**src/rtl/sparse_pack_if.sv**
```systemverilog
// Handshake bundle for sparse_pack: the vector input channel and the packed word output channel.
interface sparse_pack_if #(
    parameter int P     = 64,
    parameter int LANES = 8
);
    localparam int BW = $clog2(LANES + 1);

    logic                 in_valid;
    logic                 in_ready;
    logic [P*8-1:0]       in_data;
    logic [P-1:0]         in_nonz;

    logic                 out_valid;
    logic                 out_ready;
    logic [LANES*8-1:0]   out_data;
    logic                 out_kind;
    logic [BW-1:0]        out_bytes;
    logic                 out_last;

    // Producer/consumer side (drives vectors in, accepts words out)
    modport master (
        output in_valid, in_data, in_nonz, out_ready,
        input  in_ready, out_valid, out_data, out_kind, out_bytes, out_last
    );

    // Packer side
    modport slave (
        input  in_valid, in_data, in_nonz, out_ready,
        output in_ready, out_valid, out_data, out_kind, out_bytes, out_last
    );
endinterface

```
**src/rtl/sparse_pack.sv**
```systemverilog
// Sparse vector packer: emits the nonzero mask as H header words, then the flagged
// bytes packed LANES per word in ascending element order.
module sparse_pack #(
    parameter int P     = 64,
    parameter int LANES = 8
) (
    input  logic          clk,
    input  logic          rst_n,
    sparse_pack_if.slave  bus,
    output logic [15:0]   vec_count
);
    localparam int W  = 8 * LANES;
    localparam int H  = P / W;
    localparam int BW = $clog2(LANES + 1);
    localparam int HW = (H > 1) ? $clog2(H) : 1;
    localparam int IW = $clog2(P);
    localparam logic [P-1:0] BIT0 = {{(P-1){1'b0}}, 1'b1};

    typedef enum logic [1:0] {IDLE, HDR, SCAN, EMIT} state_t;

    state_t           state_q, state_d;
    logic [P-1:0]     mask_q, mask_d;
    logic [BW-1:0]    fill_q, fill_d;
    logic [HW-1:0]    hdr_idx_q, hdr_idx_d;
    logic [15:0]      vec_count_q, vec_count_d;
    logic [P*8-1:0]   data_q;
    logic [W-1:0]     buf_q;

    logic             cap;
    logic             buf_wr;
    logic             buf_clr;
    logic [IW-1:0]    sel_idx;
    logic [7:0]       sel_byte;
    logic [P-1:0]     mask_clr;
    logic             hdr_last;

    logic             in_ready;
    logic             out_valid;
    logic [W-1:0]     out_data;
    logic             out_kind;
    logic [BW-1:0]    out_bytes;
    logic             out_last;

    // Lowest set bit wins, so bytes leave in ascending element order.
    function automatic logic [IW-1:0] lowest_set(input logic [P-1:0] m);
        logic [IW-1:0] idx;
        idx = '0;
        for (int i = P - 1; i >= 0; i--) begin
            if (m[i]) idx = IW'(i);
        end
        return idx;
    endfunction

    // in_nonz is bit-reversed relative to element order.
    function automatic logic [P-1:0] unreverse(input logic [P-1:0] nz);
        logic [P-1:0] m;
        for (int i = 0; i < P; i++) begin
            m[i] = nz[P-1-i];
        end
        return m;
    endfunction

    assign sel_idx  = lowest_set(mask_q);
    assign sel_byte = data_q[{sel_idx, 3'b000} +: 8];
    assign mask_clr = mask_q & ~(BIT0 << sel_idx);
    assign hdr_last = (hdr_idx_q == HW'(H - 1));

    // Control state: cleared asynchronously so a reset discards any vector in flight.
    always_ff @(posedge clk or negedge rst_n) begin
        if (!rst_n) begin
            state_q     <= IDLE;
            mask_q      <= '0;
            fill_q      <= '0;
            hdr_idx_q   <= '0;
            vec_count_q <= '0;
        end else begin
            state_q     <= state_d;
            mask_q      <= mask_d;
            fill_q      <= fill_d;
            hdr_idx_q   <= hdr_idx_d;
            vec_count_q <= vec_count_d;
        end
    end

    // Datapath: captured vector and the output byte buffer (unused bytes kept at zero).
    always_ff @(posedge clk) begin
        if (cap) data_q <= bus.in_data;
        if (cap || buf_clr) begin
            buf_q <= '0;
        end else if (buf_wr) begin
            buf_q[{fill_q, 3'b000} +: 8] <= sel_byte;
        end
    end

    // Next-state and output decode; outputs depend only on registered state.
    always_comb begin
        state_d     = state_q;
        mask_d      = mask_q;
        fill_d      = fill_q;
        hdr_idx_d   = hdr_idx_q;
        vec_count_d = vec_count_q;
        cap         = 1'b0;
        buf_wr      = 1'b0;
        buf_clr     = 1'b0;
        in_ready    = 1'b0;
        out_valid   = 1'b0;
        out_data    = '0;
        out_kind    = 1'b0;
        out_bytes   = '0;
        out_last    = 1'b0;

        case (state_q)
            IDLE: begin
                in_ready = 1'b1;
                if (bus.in_valid) begin
                    cap       = 1'b1;
                    mask_d    = unreverse(bus.in_nonz);
                    fill_d    = '0;
                    hdr_idx_d = '0;
                    state_d   = HDR;
                end
            end
            HDR: begin
                out_valid = 1'b1;
                out_data  = mask_q[hdr_idx_q * W +: W];
                out_bytes = BW'(LANES);
                out_last  = hdr_last && (mask_q == '0);
                if (bus.out_ready) begin
                    if (!hdr_last) begin
                        hdr_idx_d = hdr_idx_q + HW'(1);
                    end else if (mask_q == '0) begin
                        state_d     = IDLE;
                        vec_count_d = vec_count_q + 16'd1;
                    end else begin
                        state_d = SCAN;
                    end
                end
            end
            SCAN: begin
                buf_wr = 1'b1;
                mask_d = mask_clr;
                fill_d = fill_q + BW'(1);
                if ((fill_q + BW'(1) == BW'(LANES)) || (mask_clr == '0)) begin
                    state_d = EMIT;
                end
            end
            EMIT: begin
                out_valid = 1'b1;
                out_kind  = 1'b1;
                out_data  = buf_q;
                out_bytes = fill_q;
                out_last  = (mask_q == '0);
                if (bus.out_ready) begin
                    fill_d  = '0;
                    buf_clr = 1'b1;
                    if (mask_q != '0) begin
                        state_d = SCAN;
                    end else begin
                        state_d     = IDLE;
                        vec_count_d = vec_count_q + 16'd1;
                    end
                end
            end
            default: state_d = IDLE;
        endcase
    end

    assign bus.in_ready  = in_ready;
    assign bus.out_valid = out_valid;
    assign bus.out_data  = out_data;
    assign bus.out_kind  = out_kind;
    assign bus.out_bytes = out_bytes;
    assign bus.out_last  = out_last;
    assign vec_count     = vec_count_q;
endmodule

```
**src/flat_wrapper.sv**
```systemverilog
// flat-port wrapper written by rule: the top's interface ports become plain ports
module sparse_pack_flat 
#(
    parameter int P     = 64,
    parameter int LANES = 8
)
  (clk, rst_n, vec_count, bus_in_valid, bus_in_data, bus_in_nonz, bus_out_ready, bus_in_ready, bus_out_valid, bus_out_data, bus_out_kind, bus_out_bytes, bus_out_last);
  sparse_pack_if #(.P(P), .LANES(LANES)) bus_i ();
  input  logic clk;
  input  logic rst_n;
  output logic [15:0] vec_count;
  input wire logic [$bits(bus_i.in_valid)-1:0] bus_in_valid;
  input wire logic [$bits(bus_i.in_data)-1:0] bus_in_data;
  input wire logic [$bits(bus_i.in_nonz)-1:0] bus_in_nonz;
  input wire logic [$bits(bus_i.out_ready)-1:0] bus_out_ready;
  output wire logic [$bits(bus_i.in_ready)-1:0] bus_in_ready;
  output wire logic [$bits(bus_i.out_valid)-1:0] bus_out_valid;
  output wire logic [$bits(bus_i.out_data)-1:0] bus_out_data;
  output wire logic [$bits(bus_i.out_kind)-1:0] bus_out_kind;
  output wire logic [$bits(bus_i.out_bytes)-1:0] bus_out_bytes;
  output wire logic [$bits(bus_i.out_last)-1:0] bus_out_last;
  assign bus_i.in_valid = bus_in_valid;
  assign bus_i.in_data = bus_in_data;
  assign bus_i.in_nonz = bus_in_nonz;
  assign bus_i.out_ready = bus_out_ready;
  assign bus_in_ready = bus_i.in_ready;
  assign bus_out_valid = bus_i.out_valid;
  assign bus_out_data = bus_i.out_data;
  assign bus_out_kind = bus_i.out_kind;
  assign bus_out_bytes = bus_i.out_bytes;
  assign bus_out_last = bus_i.out_last;
  sparse_pack #(.P(P), .LANES(LANES)) u_core (.clk(clk), .rst_n(rst_n), .bus(bus_i), .vec_count(vec_count));
endmodule
```
**config.mk**
```make
export PLATFORM = ihp-sg13g2
export DESIGN_NAME = sparse_pack_flat
export DESIGN_NICKNAME = d
export VERILOG_FILES = /design/src/rtl/sparse_pack_if.sv /design/src/rtl/sparse_pack.sv /design/src/flat_wrapper.sv
export SDC_FILE = /design/constraint.sdc
export NUM_CORES = 1
export LEC_CHECK = 0
export BUFFER_PORTS_ARGS = -buffer_cell sg13g2_buf_2
export CORE_MARGIN = 35
export CORE_UTILIZATION = 50
export DETAILED_ROUTE_END_ITERATION = 6
export GPL_TIMING_DRIVEN = 0
export PLACE_DENSITY = 0.74
export SYNTH_ARGS = -nofsm -noshare
export SYNTH_HDL_FRONTEND = slang
export SYNTH_SLANG_ARGS = --single-unit
export TNS_END_PERCENT = 10
```
**constraint.sdc**
```tcl
create_clock -name clk -period 3.16 [get_ports clk]
set_clock_uncertainty 0.05 [all_clocks]
set_input_delay 0 -clock clk [delete_from_list [all_inputs] [get_ports clk]]
set_output_delay 0 -clock clk [all_outputs]
set_load 0.01 [all_outputs]
```
Word level (Yosys, flattened, before mapping)
Cells that the tools add are included.
{ "word_totals": {"register_bits": 663, "latch_bits": 0, "mem_bits_rw": 0, "romBits": 0, "inputBits": 580, "output_inout_bits": 88, "wordCells": 146, "mem_count": 0} }
{ "op_classes": {"add_sub_neg": 4, "n_mul": 0, "div_mod_pow": 0, "n_lt_le_gt_ge": 0, "n_eq_ne": 11, "shifts": 5, "muxes": 99, "bitwise": 3, "reduce_logical": 17} }
{ "ops": {"columns": ["op", "count"], "rows": [
  ["512-bit by 10-bit variable part select with 8-bit output", 1],
  ["6-bit 2-to-1 mux", 64],
  ["64-bit case mux with 2 select lines", 2],
  ["64-bit zero test", 2],
  ["16-bit 2-to-1 mux", 5],
  ["64-bit AND", 1],
  ["64-bit bitwise mux", 1],
  ["64-bit 2-to-1 mux", 1],
  ["64-bit NOT", 1],
  ["64-bit nonzero test", 1],
  ["8-bit by 9-bit variable shift with 64-bit output (first input constant)", 1],
  ["64-bit by 8-bit variable part select with 64-bit output", 1],
  ["8-bit by 9-bit variable part select with 64-bit output", 1],
  ["1-bit by 6-bit << shifter with 64-bit output (first input constant)", 1],
  ["16-bit case mux with 2 select lines", 1],
  ["16-bit by 1-bit adder with 16-bit output (second input constant)", 1],
  ["2-bit 2-to-1 mux", 7],
  ["4-bit case mux with 3 select lines", 1],
  ["1-bit 2-to-1 mux", 11],
  ["2-bit != test (second input constant)", 5],
  ["7-bit negation with 9-bit output", 1],
  ["4-bit 2-to-1 mux", 2],
  ["2-bit case mux with 4 select lines", 1],
  ["4-bit case mux with 2 select lines", 1],
  ["18 further kinds", 25]
]} }

Depth between registers and ports, before layout
Gate-level depths: netlist of run 1.
{ "depth": {"word_depth": 71, "depth_mapped": 19, "mapped_depth_nobuf": 11} }

Worst setup path before layout of run 1
OpenSTA, ideal clock, no wires.
{ "synth_timing": {"kind": "reg-to-reg", "start": "register u_core.mask_q[43]", "end": "register u_core.vec_count_q[15] (netlist: u_core.vec_count[15])", "setup_ns": 0.123, "arrival_time_ns": 2.310, "t_required_ns": 2.987, "setup_slack_ns": 0.677, "stages_incl_launch_ff": 18, "path_buffers": 6, "synth_period_minus_slack_ns": 2.483, "path_cell_list": "dfrbpq_1 -> buf_16 -> nor4_2 -> nand4_1 -> or2_1 -> buf_4 -> nor4_2 -> and3_2 -> buf_8 -> and4_1 -> buf_8 -> nand4_1 -> buf_4 -> nor3_2 -> and4_1 -> buf_8 -> nand3_1 -> xnor2_1"} }
{ "synth_between": {"elab_chain_len": 3, "word_cells_on_any_way": 5, "cone_classes": "2 x eq/ne; 3 x reduce/logical"} }
{ "synth_lines": {"columns": ["item", "line_no", "rtl"], "rows": [
  ["start, declared", "sparse_pack.sv:22", "logic [P-1:0] mask_q, mask_d;"],
  ["start signal, assigned", "sparse_pack.sv:78", "mask_q <= mask_d;"],
  ["64-bit nonzero test / 64-bit zero test (equally long branches)", "sparse_pack.sv:156, sparse_pack.sv:131", null],
  ["2-bit != test (no source line) / 2-bit by 1-bit != test with 1-bit output (equally long branches)", null, null],
  ["6-bit AND reduction (no source line) (*)", null, null],
  ["end signal, assigned", "sparse_pack.sv:81", "vec_count_q <= vec_count_d;"],
  ["end, declared", "sparse_pack.sv:25", "logic [15:0] vec_count_q, vec_count_d;"]
]} }
Every way passes the cells marked *; elsewhere a longest branch is shown, timed or not.
A chain may end at the register's enable or synchronous reset.

Worst setup path after layout of run 1
{ "layout_timing": {"start": "register u_core.mask_q[26]", "end": "register u_core.buf_q[11]"} }
{ "layout_between": {"elab_chain_len": 30} }
{ "layout_lines": {"columns": ["item", "line_no", "rtl"], "rows": [
  ["6-bit 2-to-1 mux (27 in series)", "sparse_pack.sv:49", "if (m[i]) idx = IW'(i);"],
  ["512-bit by 10-bit variable part select with 8-bit output", "sparse_pack.sv:64", "assign sel_byte = data_q[{sel_idx, 3'b000} +: 8];"],
  ["8-bit by 9-bit variable part select with 64-bit output", "sparse_pack.sv:91", "buf_q[{fill_q, 3'b000} +: 8] <= sel_byte;"],
  ["64-bit bitwise mux", "sparse_pack.sv:91", null],
  ["end signal, assigned by index", "sparse_pack.sv:91", null],
  ["end, declared", "sparse_pack.sv:27", "logic [W-1:0] buf_q;"]
]} }
No other way between the ends.

==> summary.txt, run 1 <==
Routing
  – WL/cell: 50.4 microns
  – Final wirelength: 293 mm
  – DRC Markers: 0
  – DR iter-0 viols: 5,341
  – Total number of vias: 41,423
  – DR vias/cell: 7.13
  – Post-DRT Antenna Nets: 0
  – Detailed Routing Iterations Pass 1: 5

Power
  – Design Power: 48.0 mW
  – Power per cell area: about 510 mW/mm^2
  – Leak pwr: approximately 3000 nW
  – Maximum vdd drop: 38,500 uV

Worst setup path
  – CP Launch Type: register
  – Crit-path cells: buf_1, inv_1, o21ai_1, a221oi_1, buf_2, buf_1, or2_1, buf_8, nand2_1, buf_2, nand2_2, buf_8, buf_16, buf_8, buf_8, nand2_2, a221oi_1, a221oi_1, buf_4, and3_1, a22oi_1
  – Critical path capture point type: register
  – Crit Path Category: reg -> reg
  – Slowest cell on crit path: a221oi_1
  – CP delay by family, top: buffers and inverters
  – Arrival time worst endpoint: 3.40 ns
  – RR Startpoint: u_core.mask_q[26]
  – CP max stage delay: about 0.43 ns
  – Most used cell, CP: buf_8
  – WP data required: 3.32 ns
  – Reg2reg end: u_core.buf_q[11]
  – CP bufs+invs: 11
  – Reg2Reg Depth: 21
  – Peak fanout along the critical path: 8
  – Worst R2R Setup Slack: -0.08 ns

Placed design
  – Dpl cells: approximately 5,000
  – GPL Wtd Cong: 0.619
  – Port Buffers: 667
  – Pre-CTS WS: -1.26 ns
  – Dpl hpwl: 215 mm

Synth
  – Post-synth top cells: dfrbpq_1, mux2_1, o21ai_1, nand2_1, buf_1
  – Yosys warns: 1
  – Synth top area share: 0.505
  – Largest area contributor in the netlist: dfrbpq_1
  – Top FF cell, synth: dfrbpq_1
  – Synth area leaders: dfrbpq_1, mux2_1, o21ai_1
  – Mapped Area: 0.0642 sq mm
  – Compound-cell area share of the yosys netlist: 0.139
  – Count leader, synth: dfrbpq_1
  – Multiplexer area fraction after synthesis: 0.147
  – XOR/XNOR Fraction of Synth Area: 0.00384
  – Yosys cell types: 35
  – Largest family of logic cells by synthesized area: multiplexers
  – Mapped Cells: 3,547
  – Seq/Total Area, Yosys: 0.505
  – #FFs+latches synth: about 660
  – Post-Syn Area per Cell: 18.1 sq um
  – Simple-gate area share of the yosys netlist: 0.141

Global routing
  – Total grt overflow: 0
  – Total global-route track usage: 0.198
  – Initial antenna violation count: 4
  – First-pass GRT wire length: between 300 and 400 mm
  – Metal3 GRT Util: 0.287
  – Largest net degree at the start of global routing: 17
  – Vias in the first global route: ~39,000
  – GRT Metal4 Usage: 0.0685
  – GR Util Metal2: 0.448
  – Gr busiest metal: Metal2

Die
  – Core ar.: 0.127 sq mm
  – Starting Density: 0.505
  – I/O pin count: roughly 670
  – Rows: 94
  – Number of tap instances: 0
  – Die W: approximately 430 microns
  – Die area: 0.184 sq mm
  – DIE HEIGHT: 428 microns

CTS
  – CTS tree: done
  – TritonCTS sink count: around 660
  – Clock Latency Late Sink: 0.36 ns
  – Clock Tree Root: buf_16
  – H-tree depth: 4
  – Clock Path Buffers: 3
  – TritonCTS buffer count: 100
  – Reg clk slew, reported paths: roughly 0.030 ns

Cells and area
  – Post-layout util: 0.737
  – Share of cells above drive strength 1: 0.202
  – Finished Layout Cells: 5,811
  – Layout Nets: around 6,400
  – Fill cells: ~5,000
  – Layout area overhead: 46.0%

STA
  – Slew Viols, Final: 0
  – Hold Fails Final Rpt: 0
  – Setup-failing EPs final: 34
  – Fin crit share: 1.02
  – Final setup margin: -0.0776 ns
  – Rel. slew slack: 0.795
  – Crit path time final: 3.24 ns
  – Pins over their fanout limit: 1
  – Fmax: 309 MHz
  – Slew @ Worst Pin: 0.514 ns
  – Hold slack: 0.146 ns
  – RSZ-0062 raised after global routing: true

Hold path
  – WHS Path Cells: 4
  – WHS Endpoint: u_core.data_q[72]
  – Hold path startpoint: bus_in_data[72]
  – HP Class: in -> reg

Job
  – Maxcap violations: 0

Outcome
  – Failing checks: fanout limit, setup timing
  – Outcome: finished with violations
-- sequential cells by signal, summed over array words and instances, names as in the netlist --
register / flops
u_core.state_q: 2
u_core.mask_q: 64
u_core.fill_q: 4
u_core.buf_q: 64
u_core.vec_count: 16
u_core.data_q: 512
-- metal layers --
metal   wire length (microns)  part of all wire
Metal2                 122000              0.42
Metal3                 117000              0.40
Metal4                  48900              0.17
Metal5                   5700             0.019
-- worst min-delay path: stages --
cell and delay, ns:
dlygate4sd3_1 0.36, buf_2 0.08, nand2_1 0.03, o21ai_1 0.04
-- layout by cell type, fill, tap and decap left out, types with 11 or more instances in the layout --
| cell type | instances |
|---|---|
| a21oi_1 | 228 |
| mux2_1 | 502 |
| nand3_1 | 140 |
| nor2_1 | 76 |
| nand2b_1 | 27 |
| o21ai_1 | 341 |
| and3_1 | 50 |
| buf_8 | 73 |
| inv_1 | 93 |
| dfrbpq_1 | 658 |
| nor3_1 | 57 |
| a21o_1 | 51 |
| xnor2_1 | 11 |
| dlygate4sd3_1 | 579 |
| tiehi | 576 |
| nand4_1 | 53 |
| buf_1 | 425 |
| nor4_2 | 26 |
| and4_1 | 40 |
| and2_1 | 31 |
| nand3b_1 | 21 |
| a22oi_1 | 130 |
| buf_16 | 123 |
| or2_1 | 34 |
| nor2b_1 | 15 |
| a221oi_1 | 109 |
| buf_2 | 792 |
| nor4_1 | 35 |
| nand2_1 | 319 |
| buf_4 | 108 |
-- kinds of logic (layout without fill, tap and decap cells) --
family,count (synthesis),count (layout)
and+or+nand+nor,974,974
AOI/OAI and AO/OA,871,871
DFF,662,662
muxes,511,511
buffers and inverters,511,2195
xor gates and xnor gates,17,17
other,1,581
-- final cells by class --
cell class / count / area, sq um / share of cell area
sequential: 662 / 32400 / 0.346
multi-input combinational: 2373 / 28000 / 0.298
timing repair buffer: 1576 / 19300 / 0.206
clock buffer: 113 / 5130 / 0.0547
buffer: 411 / 4210 / 0.0449
tie: 576 / 4180 / 0.0446
inverter: 94 / 513 / 0.00548
antenna: 5 / 27.2 / 0.000290
clock inverter: 1 / 7.26 / 0.0000774
-- power breakdown --
group / switching, mW / internal [mW]
combinational: 17.6 / 9.85
clock: 2.80 / 5.19
sequential: 0.305 / 12.2
total: 20.7 / 27.3
-- repair_timing --
action | CTS | global route
setup buffers | 30 | 17
endpoints found under the setup margin | 100 | 69
endpoints found under the hold margin | 586 | 0
pin swaps | 51 | 62
gates resized for setup | 266 | 162
hold buffers | 579 | 0
-- how the worst max path moves through the flow --
stage	from	to	slack (ns)	depth (start not counted)
finish	u_core.mask_q[26]	u_core.buf_q[11]	-0.08	21
global placement	u_core.mask_q[21]	u_core.buf_q[5]	-0.52	16
detailed placement	u_core.mask_q[43]	u_core.buf_q[15]	-1.26	22
global route	u_core.mask_q[43]	u_core.vec_count[15]	-0.12	19
floorplan	u_core.mask_q[43]	u_core.vec_count[15]	0.68	17
CTS	u_core.mask_q[24]	u_core.buf_q[11]	-0.007	21
-- metrics by stage --
stage	TNS, ns	instance area (sq um)
6_report	-0.916	93700
5_1_grt	-1.44	93700
2_1_floorplan	0	68400
3_3_place_gp	-22.62	74400
4_1_cts	-0.00711	92500
3_5_place_dp	-76.01	76500
Note: power is estimated with default switching activity, not from simulation.
==> inputs of run 2 (changes only) <==
--- a/config.mk
+++ b/config.mk
@@ -11,6 +11,7 @@
 export DETAILED_ROUTE_END_ITERATION = 6
 export GPL_TIMING_DRIVEN = 0
 export PLACE_DENSITY = 0.74
+export RECOVER_POWER = 50
 export SYNTH_ARGS = -nofsm -noshare
 export SYNTH_HDL_FRONTEND = slang
 export SYNTH_SLANG_ARGS = --single-unit
==> run 2 against run 1 <==
Effect of this change: combinational power is essentially flat; setup slack gained 0.060 ns; the flow still finishes with violations (fanout limit, setup timing); cell count is the same; critical path depth shrank 2; worst hold slack lost 0.0019 ns; via count grew 0.34%; fmax grew 1.9%; clock-buffer cell count is the same.
==> summary.txt, run 2 (same netlist as run 1, synthesis figures left out) <==
Job
  – Maxcap violations: 0

Cells and area
  – Share of cells above drive strength 1: 0.199
  – Finished Layout Cells: approximately 5,800
  – Max reg flops: 512
  – Biggest registers after layout: u_core.data_q (512), u_core.buf_q (64), u_core.mask_q (64)
  – Layout area overhead: 45.9%
  – Commonest non-fill, non-tap cells in the layout: buf_2, dfrbpq_1, dlygate4sd3_1
  – Layout Nets: 6,374
  – Final instance area: around 0.094 sq mm
  – Commonest non-fill, non-tap cell in the layout: buf_2
  – Largest Register: u_core.data_q

Global routing
  – Metal3 GRT Util: 0.287
  – Total global-route track usage: 0.198
  – Gr busiest metal: Metal2
  – GR Util Metal2: 0.448
  – Largest net degree at the start of global routing: 17
  – First-pass GRT wire length: approximately 380 mm
  – GRT Metal4 Usage: 0.0685
  – Total grt overflow: 0
  – Initial antenna violation count: 4
  – Vias in the first global route: 38,599

Routing
  – DRC Markers: 0
  – DR vias/cell: 7.15
  – Metal4 WL: 48.7 mm
  – DR iter-0 viols: 5,509
  – Total number of vias: about 42,000
  – Metal3 wire length: between 100 and 150 mm
  – DRT Metal2 WL: 122 mm
  – Detailed Routing Iterations Pass 1: 5
  – WL/cell: 50.4 microns
  – Final wirelength: between 200 and 300 mm
  – Post-DRT Antenna Nets: 0

Worst setup path
  – Crit Path Category: reg -> reg
  – RR Startpoint: u_core.mask_q[41]
  – Reg2Reg Depth: 19
  – Most used cell, CP: buf_2
  – WP data required: approximately 3.3 ns
  – CP max stage delay: 0.37 ns
  – Crit-path cells: buf_2, buf_4, nor3_1, o21ai_1, a221oi_1, buf_2, nor2b_1, buf_2, nor2_1, buf_2, buf_8, buf_2, buf_4, a21oi_1, o21ai_1, nand3_1, and4_1, buf_8, o21ai_1
  – Slowest cell on crit path: o21ai_1
  – Reg2reg end: u_core.buf_q[10]
  – Worst R2R Setup Slack: -0.02 ns
  – Peak fanout along the critical path: 8
  – Critical path capture point type: register
  – Arrival time worst endpoint: 3.35 ns
  – CP Launch Type: register

Placed design
  – Pre-CTS WS: -1.26 ns
  – Dpl cells: 5,072
  – Placed standard-cell area: 0.0765 sq mm
  – GPL Wtd Cong: 0.619
  – Port Buffers: about 670
  – Dpl hpwl: 215 mm

CTS
  – H-tree depth: 4
  – CTS tree: done
  – TritonCTS sink count: 662
  – TritonCTS buffer count: 100
  – Reg clk slew, reported paths: 0.03 ns
  – Clock Path Buffers: 3
  – Clock Tree Root: buf_16
  – Clock Latency Late Sink: 0.36 ns

Die
  – Starting Density: 0.505
  – Core ar.: 0.127 sq mm
  – Die area: 0.184 sq mm
  – I/O pin count: between 600 and 700
  – Rows: 94
  – Die W: 428 microns
  – Number of tap instances: 0
  – DIE HEIGHT: 428 microns

STA
  – Hold Fails Final Rpt: 0
  – Setup-failing EPs final: 7
  – Fmax: 315 MHz
  – Hold slack: 0.144 ns
  – Rel. slew slack: 0.796
  – Slew @ Worst Pin: 0.512 ns
  – Final setup margin: -0.0173 ns
  – RSZ-0062 raised after global routing: true
  – Slew Viols, Final: 0
  – Pins over their fanout limit: 1
  – Crit path time final: roughly 3.2 ns
  – Fin crit share: 1.01

Power
  – Maximum vdd drop: approximately 39,000 uV
  – Leak pwr: 3000 nW
  – Power per cell area: approximately 510 mW/mm^2

Hold path
  – WHS Endpoint: u_core.data_q[72]
  – Hold path startpoint: bus_in_data[72]
  – HP Class: in -> reg
  – WHS Path Cells: 4

Outcome
  – Outcome: finished with violations
  – Failing checks: fanout limit, setup timing
run 2: how the worst max path moves through the flow:
stage | from | depth (start not counted) | slack, ns | endpoint
4_1_cts | u_core.mask_q[24] | 21 | -0.007 | u_core.buf_q[11]
5_1_grt | u_core.mask_q[43] | 19 | -0.12 | u_core.vec_count[15]
3_5_place_dp | u_core.mask_q[43] | 22 | -1.26 | u_core.buf_q[15]
2_1_floorplan | u_core.mask_q[43] | 17 | 0.68 | u_core.vec_count[15]
3_3_place_gp | u_core.mask_q[21] | 16 | -0.52 | u_core.buf_q[5]
6_report | u_core.mask_q[41] | 19 | -0.02 | u_core.buf_q[10]
run 2: layer usage:
metal	part of all wire	vias up
Metal4	0.17	384
Metal2	0.42	19612
Metal1	-	17256
Metal5	0.020	-
Metal3	0.40	4310
run 2: cell type report:
type | instances | area [sq um]
Fill cell | 5025 | 33500
Sequential cell | 662 | 32400
Multi-Input combinational cell | 2373 | 28000
Timing Repair Buffer | 1576 | 19200
Clock buffer | 113 | 5130
Buffer | 411 | 4210
Tie cell | 576 | 4180
Inverter | 94 | 513
Antenna cell | 5 | 27.2
Clock inverter | 1 | 7.26
run 2: where the power goes:
group          internal, mW  total (mW)  switching (mW)
sequential             12.2        12.5           0.305
clock                  5.19        7.99            2.80
combinational          9.85        27.5            17.6
total                  27.3        48.0            20.7
run 2: worst max-delay path: cells and delay by family (launching register included):
kind	cells	cell delay, ns
flip-flops	1	0.19
AO/OA/AOI/OAI	5	0.91
buffers and inverters	9	1.30
AND/OR/NAND/NOR	5	0.58
run 2: timing repair:
action / 4_1_cts / 5_1_grt
hold endpoints to repair: 586 / 0
cloned: 0 / 0
hold buffers: 579 / 0
endpoints found under the setup margin: 100 / 69
setup buffers: 30 / 17
resized for setup: 266 / 162
pin swaps: 51 / 62
run 2: per-stage QoR:
stage / setup TNS (ns) / power [mW] / utilization
final: -0.0521 / 48.0 / 0.736
after global routing: -1.44 / 48.5 / 0.736
after CTS: -0.00711 / 44.5 / 0.727
after detailed placement: -76.01 / 33.7 / 0.601
after global placement: -22.62 / 31.8 / 0.585
after floorplan: 0 / 22.6 / -
==> inputs of run 3 (changes only) <==
--- a/config.mk
+++ b/config.mk
@@ -10,7 +10,7 @@
 export CORE_UTILIZATION = 50
 export DETAILED_ROUTE_END_ITERATION = 6
 export GPL_TIMING_DRIVEN = 0
-export PLACE_DENSITY = 0.74
+export PLACE_DENSITY = 0.78
 export RECOVER_POWER = 50
 export SYNTH_ARGS = -nofsm -noshare
 export SYNTH_HDL_FRONTEND = slang
==> run 3 against run 2 <==
Effect of this change: the flow still finishes with violations (fanout limit, setup timing); via count grew 6.2%; total power grew 0.71%; combinational power is essentially flat; wire length grew 7.8%; utilization grew 0.88 points; setup slack lost 0.056 ns; critical endpoint is now u_core.buf_q[11].
==> summary.txt, run 3 (same netlist as run 1, synthesis figures left out) <==
Outcome
  – Outcome: finished with violations
  – Failing checks: fanout limit, setup timing

STA
  – Sum Neg Setup Slack: -0.962 ns
  – Hold slack: 0.143 ns
  – Rel. slew slack: 0.765
  – Slew @ Worst Pin: 0.588 ns
  – Fmax: 309 MHz
  – Crit path time final: 3.23 ns
  – Pins over their fanout limit: 1
  – Final setup margin: -0.0732 ns
  – RSZ-0062 raised after global routing: true
  – Slew Viols, Final: 0
  – Fin crit share: 1.02
  – Hold Fails Final Rpt: 0
  – Setup-failing EPs final: 27

Cells and area
  – Final instance area: 0.0948 sq mm
  – Post-layout util: 0.745
  – Layout Nets: 6,455
  – Layout area overhead: 47.7%
  – Commonest non-fill, non-tap cell in the layout: buf_2
  – Share of cells above drive strength 1: 0.200
  – Finished Layout Cells: 5,894
  – Biggest registers after layout: u_core.data_q (512), u_core.buf_q (64), u_core.mask_q (64)
  – Largest Register: u_core.data_q
  – Commonest non-fill, non-tap cells in the layout: buf_2, dfrbpq_1, dlygate4sd3_1
  – Fill cells: 4,744
  – Max reg flops: 512

Worst setup path
  – Arrival time worst endpoint: 3.39 ns
  – Reg2Reg Depth: 20
  – CP Launch Type: register
  – Peak fanout along the critical path: 8
  – Crit Path Category: reg -> reg
  – WP data required: ~3.3 ns
  – Critical path capture point type: register

Placed design
  – Pre-CTS WS: -1.40 ns
  – GPL Wtd Cong: 0.628
  – Dpl cells: between 5,000 and 6,000
  – Placed standard-cell area: around 0.076 sq mm
  – Dpl hpwl: 214 mm
  – Port Buffers: 667

Die
  – Core ar.: 0.127 sq mm
  – DIE HEIGHT: 428 microns
  – I/O pin count: about 670
  – Starting Density: 0.505
  – Die area: 0.184 sq mm
  – Number of tap instances: 0
  – Die W: 428 microns
  – Rows: 94

CTS
  – CTS tree: done
  – Reg clk slew, reported paths: 0.03 ns
  – H-tree depth: 4
  – Clock Latency Late Sink: 0.37 ns
  – TritonCTS sink count: 662
  – TritonCTS buffer count: 100
  – Clock Tree Root: buf_16
  – Clock Path Buffers: 3

Hold path
  – WHS Path Cells: 3
  – HP Class: in -> reg

Power
  – Maximum vdd drop: 30,000 uV
  – Leak pwr: 2990 nW
  – Design Power: 48.3 mW
  – Power per cell area: slightly above 500 mW/mm^2

Routing
  – Detailed Routing Iterations Pass 1: 6
  – Metal3 wire length: 119 mm
  – WL/cell: 53.6 microns
  – Post-DRT Antenna Nets: 0
  – DRC Markers: 0
  – Total number of vias: 44,159
  – Metal4 WL: 64.6 mm
  – DRT Metal2 WL: 124 mm
  – Final wirelength: 316 mm
  – DR vias/cell: around 7.5
  – DR iter-0 viols: 6,886

Job
  – Maxcap violations: 0

Global routing
  – Total grt overflow: 0
  – Largest net degree at the start of global routing: 17
  – Initial antenna violation count: 6
  – Vias in the first global route: 40,077
  – First-pass GRT wire length: 407 mm
  – Total global-route track usage: 0.210
==> run 3: cell types whose count changed in the layout (fill, tap and decap cells not counted), sizes merged <==
cell | previous run | this run
buf | 1521 | 1543
antennanp | 5 | 7
dlygate4sd3 | 579 | 638
==> run 3: layout make-up <==
class	instances	area, sq um	area share
Tie cell	576	4180	0.0441
Buffer	407	4140	0.0436
Clock buffer	113	5130	0.0541
Inverter	94	517	0.00545
Multi-Input combinational cell	2373	28000	0.295
Clock inverter	1	7.26	0.0000765
Sequential cell	662	32400	0.342
Antenna cell	7	38.1	0.000402
Timing Repair Buffer	1661	20400	0.215
==> run 3: repair_timing <==
item                       4_1_cts  5_1_grt
hold endpoints to repair       584        0
setup buffers                   47       28
resized for setup              259      189
pin swaps                       56       73
setup endpoints to repair       98       69
hold buffers                   638        0
==> run 3: final timing paths <==
path,start,endpoint,slack (ns)
setup reg to reg,u_core.mask_q[54],u_core.buf_q[11],-0.07
setup / recovery,u_core.mask_q[54],u_core.buf_q[11],-0.07
min in group asynchronous,rst_n,u_core.mask_q[25],0.46
hold / removal,bus_in_data[43],u_core.data_q[43],0.14
max in group asynchronous,rst_n,u_core.mask_q[58],1.95
hold reg to reg,u_core.vec_count[8],u_core.vec_count[8],0.24
==> run 3: report_power, final <==
group,total [mW],switching [mW],internal (mW)
Clock,8.18,2.98,5.19
Sequential,12.5,0.325,12.2
Combinational,27.6,17.9,9.68
Total,48.3,21.2,27.1
==> run 3: layer usage <==
layer,up-vias,track usage,share of wire
Metal1,17416,-,-
Metal2,20555,0.464,0.39
Metal3,5487,0.292,0.38
Metal4,701,0.0986,0.20
Metal5,-,0.00951,0.023
==> run 3: critical path, cell delays in order, from the launching register on <==
cell and delay (ns):
dfrbpq_1 0.18, buf_4 0.13, or2_1 0.09, o21ai_1 0.07
o21ai_1 0.12, nand4_1 0.15, buf_2 0.14, buf_1 0.09
a21o_1 0.11, buf_2 0.08, buf_2 0.13, nor3_1 0.15
buf_2 0.16, buf_4 0.18, buf_2 0.15, buf_2 0.22
a221oi_1 0.16, a21oi_1 0.14, nand4_1 0.29, buf_4 0.19
a22oi_1 0.09
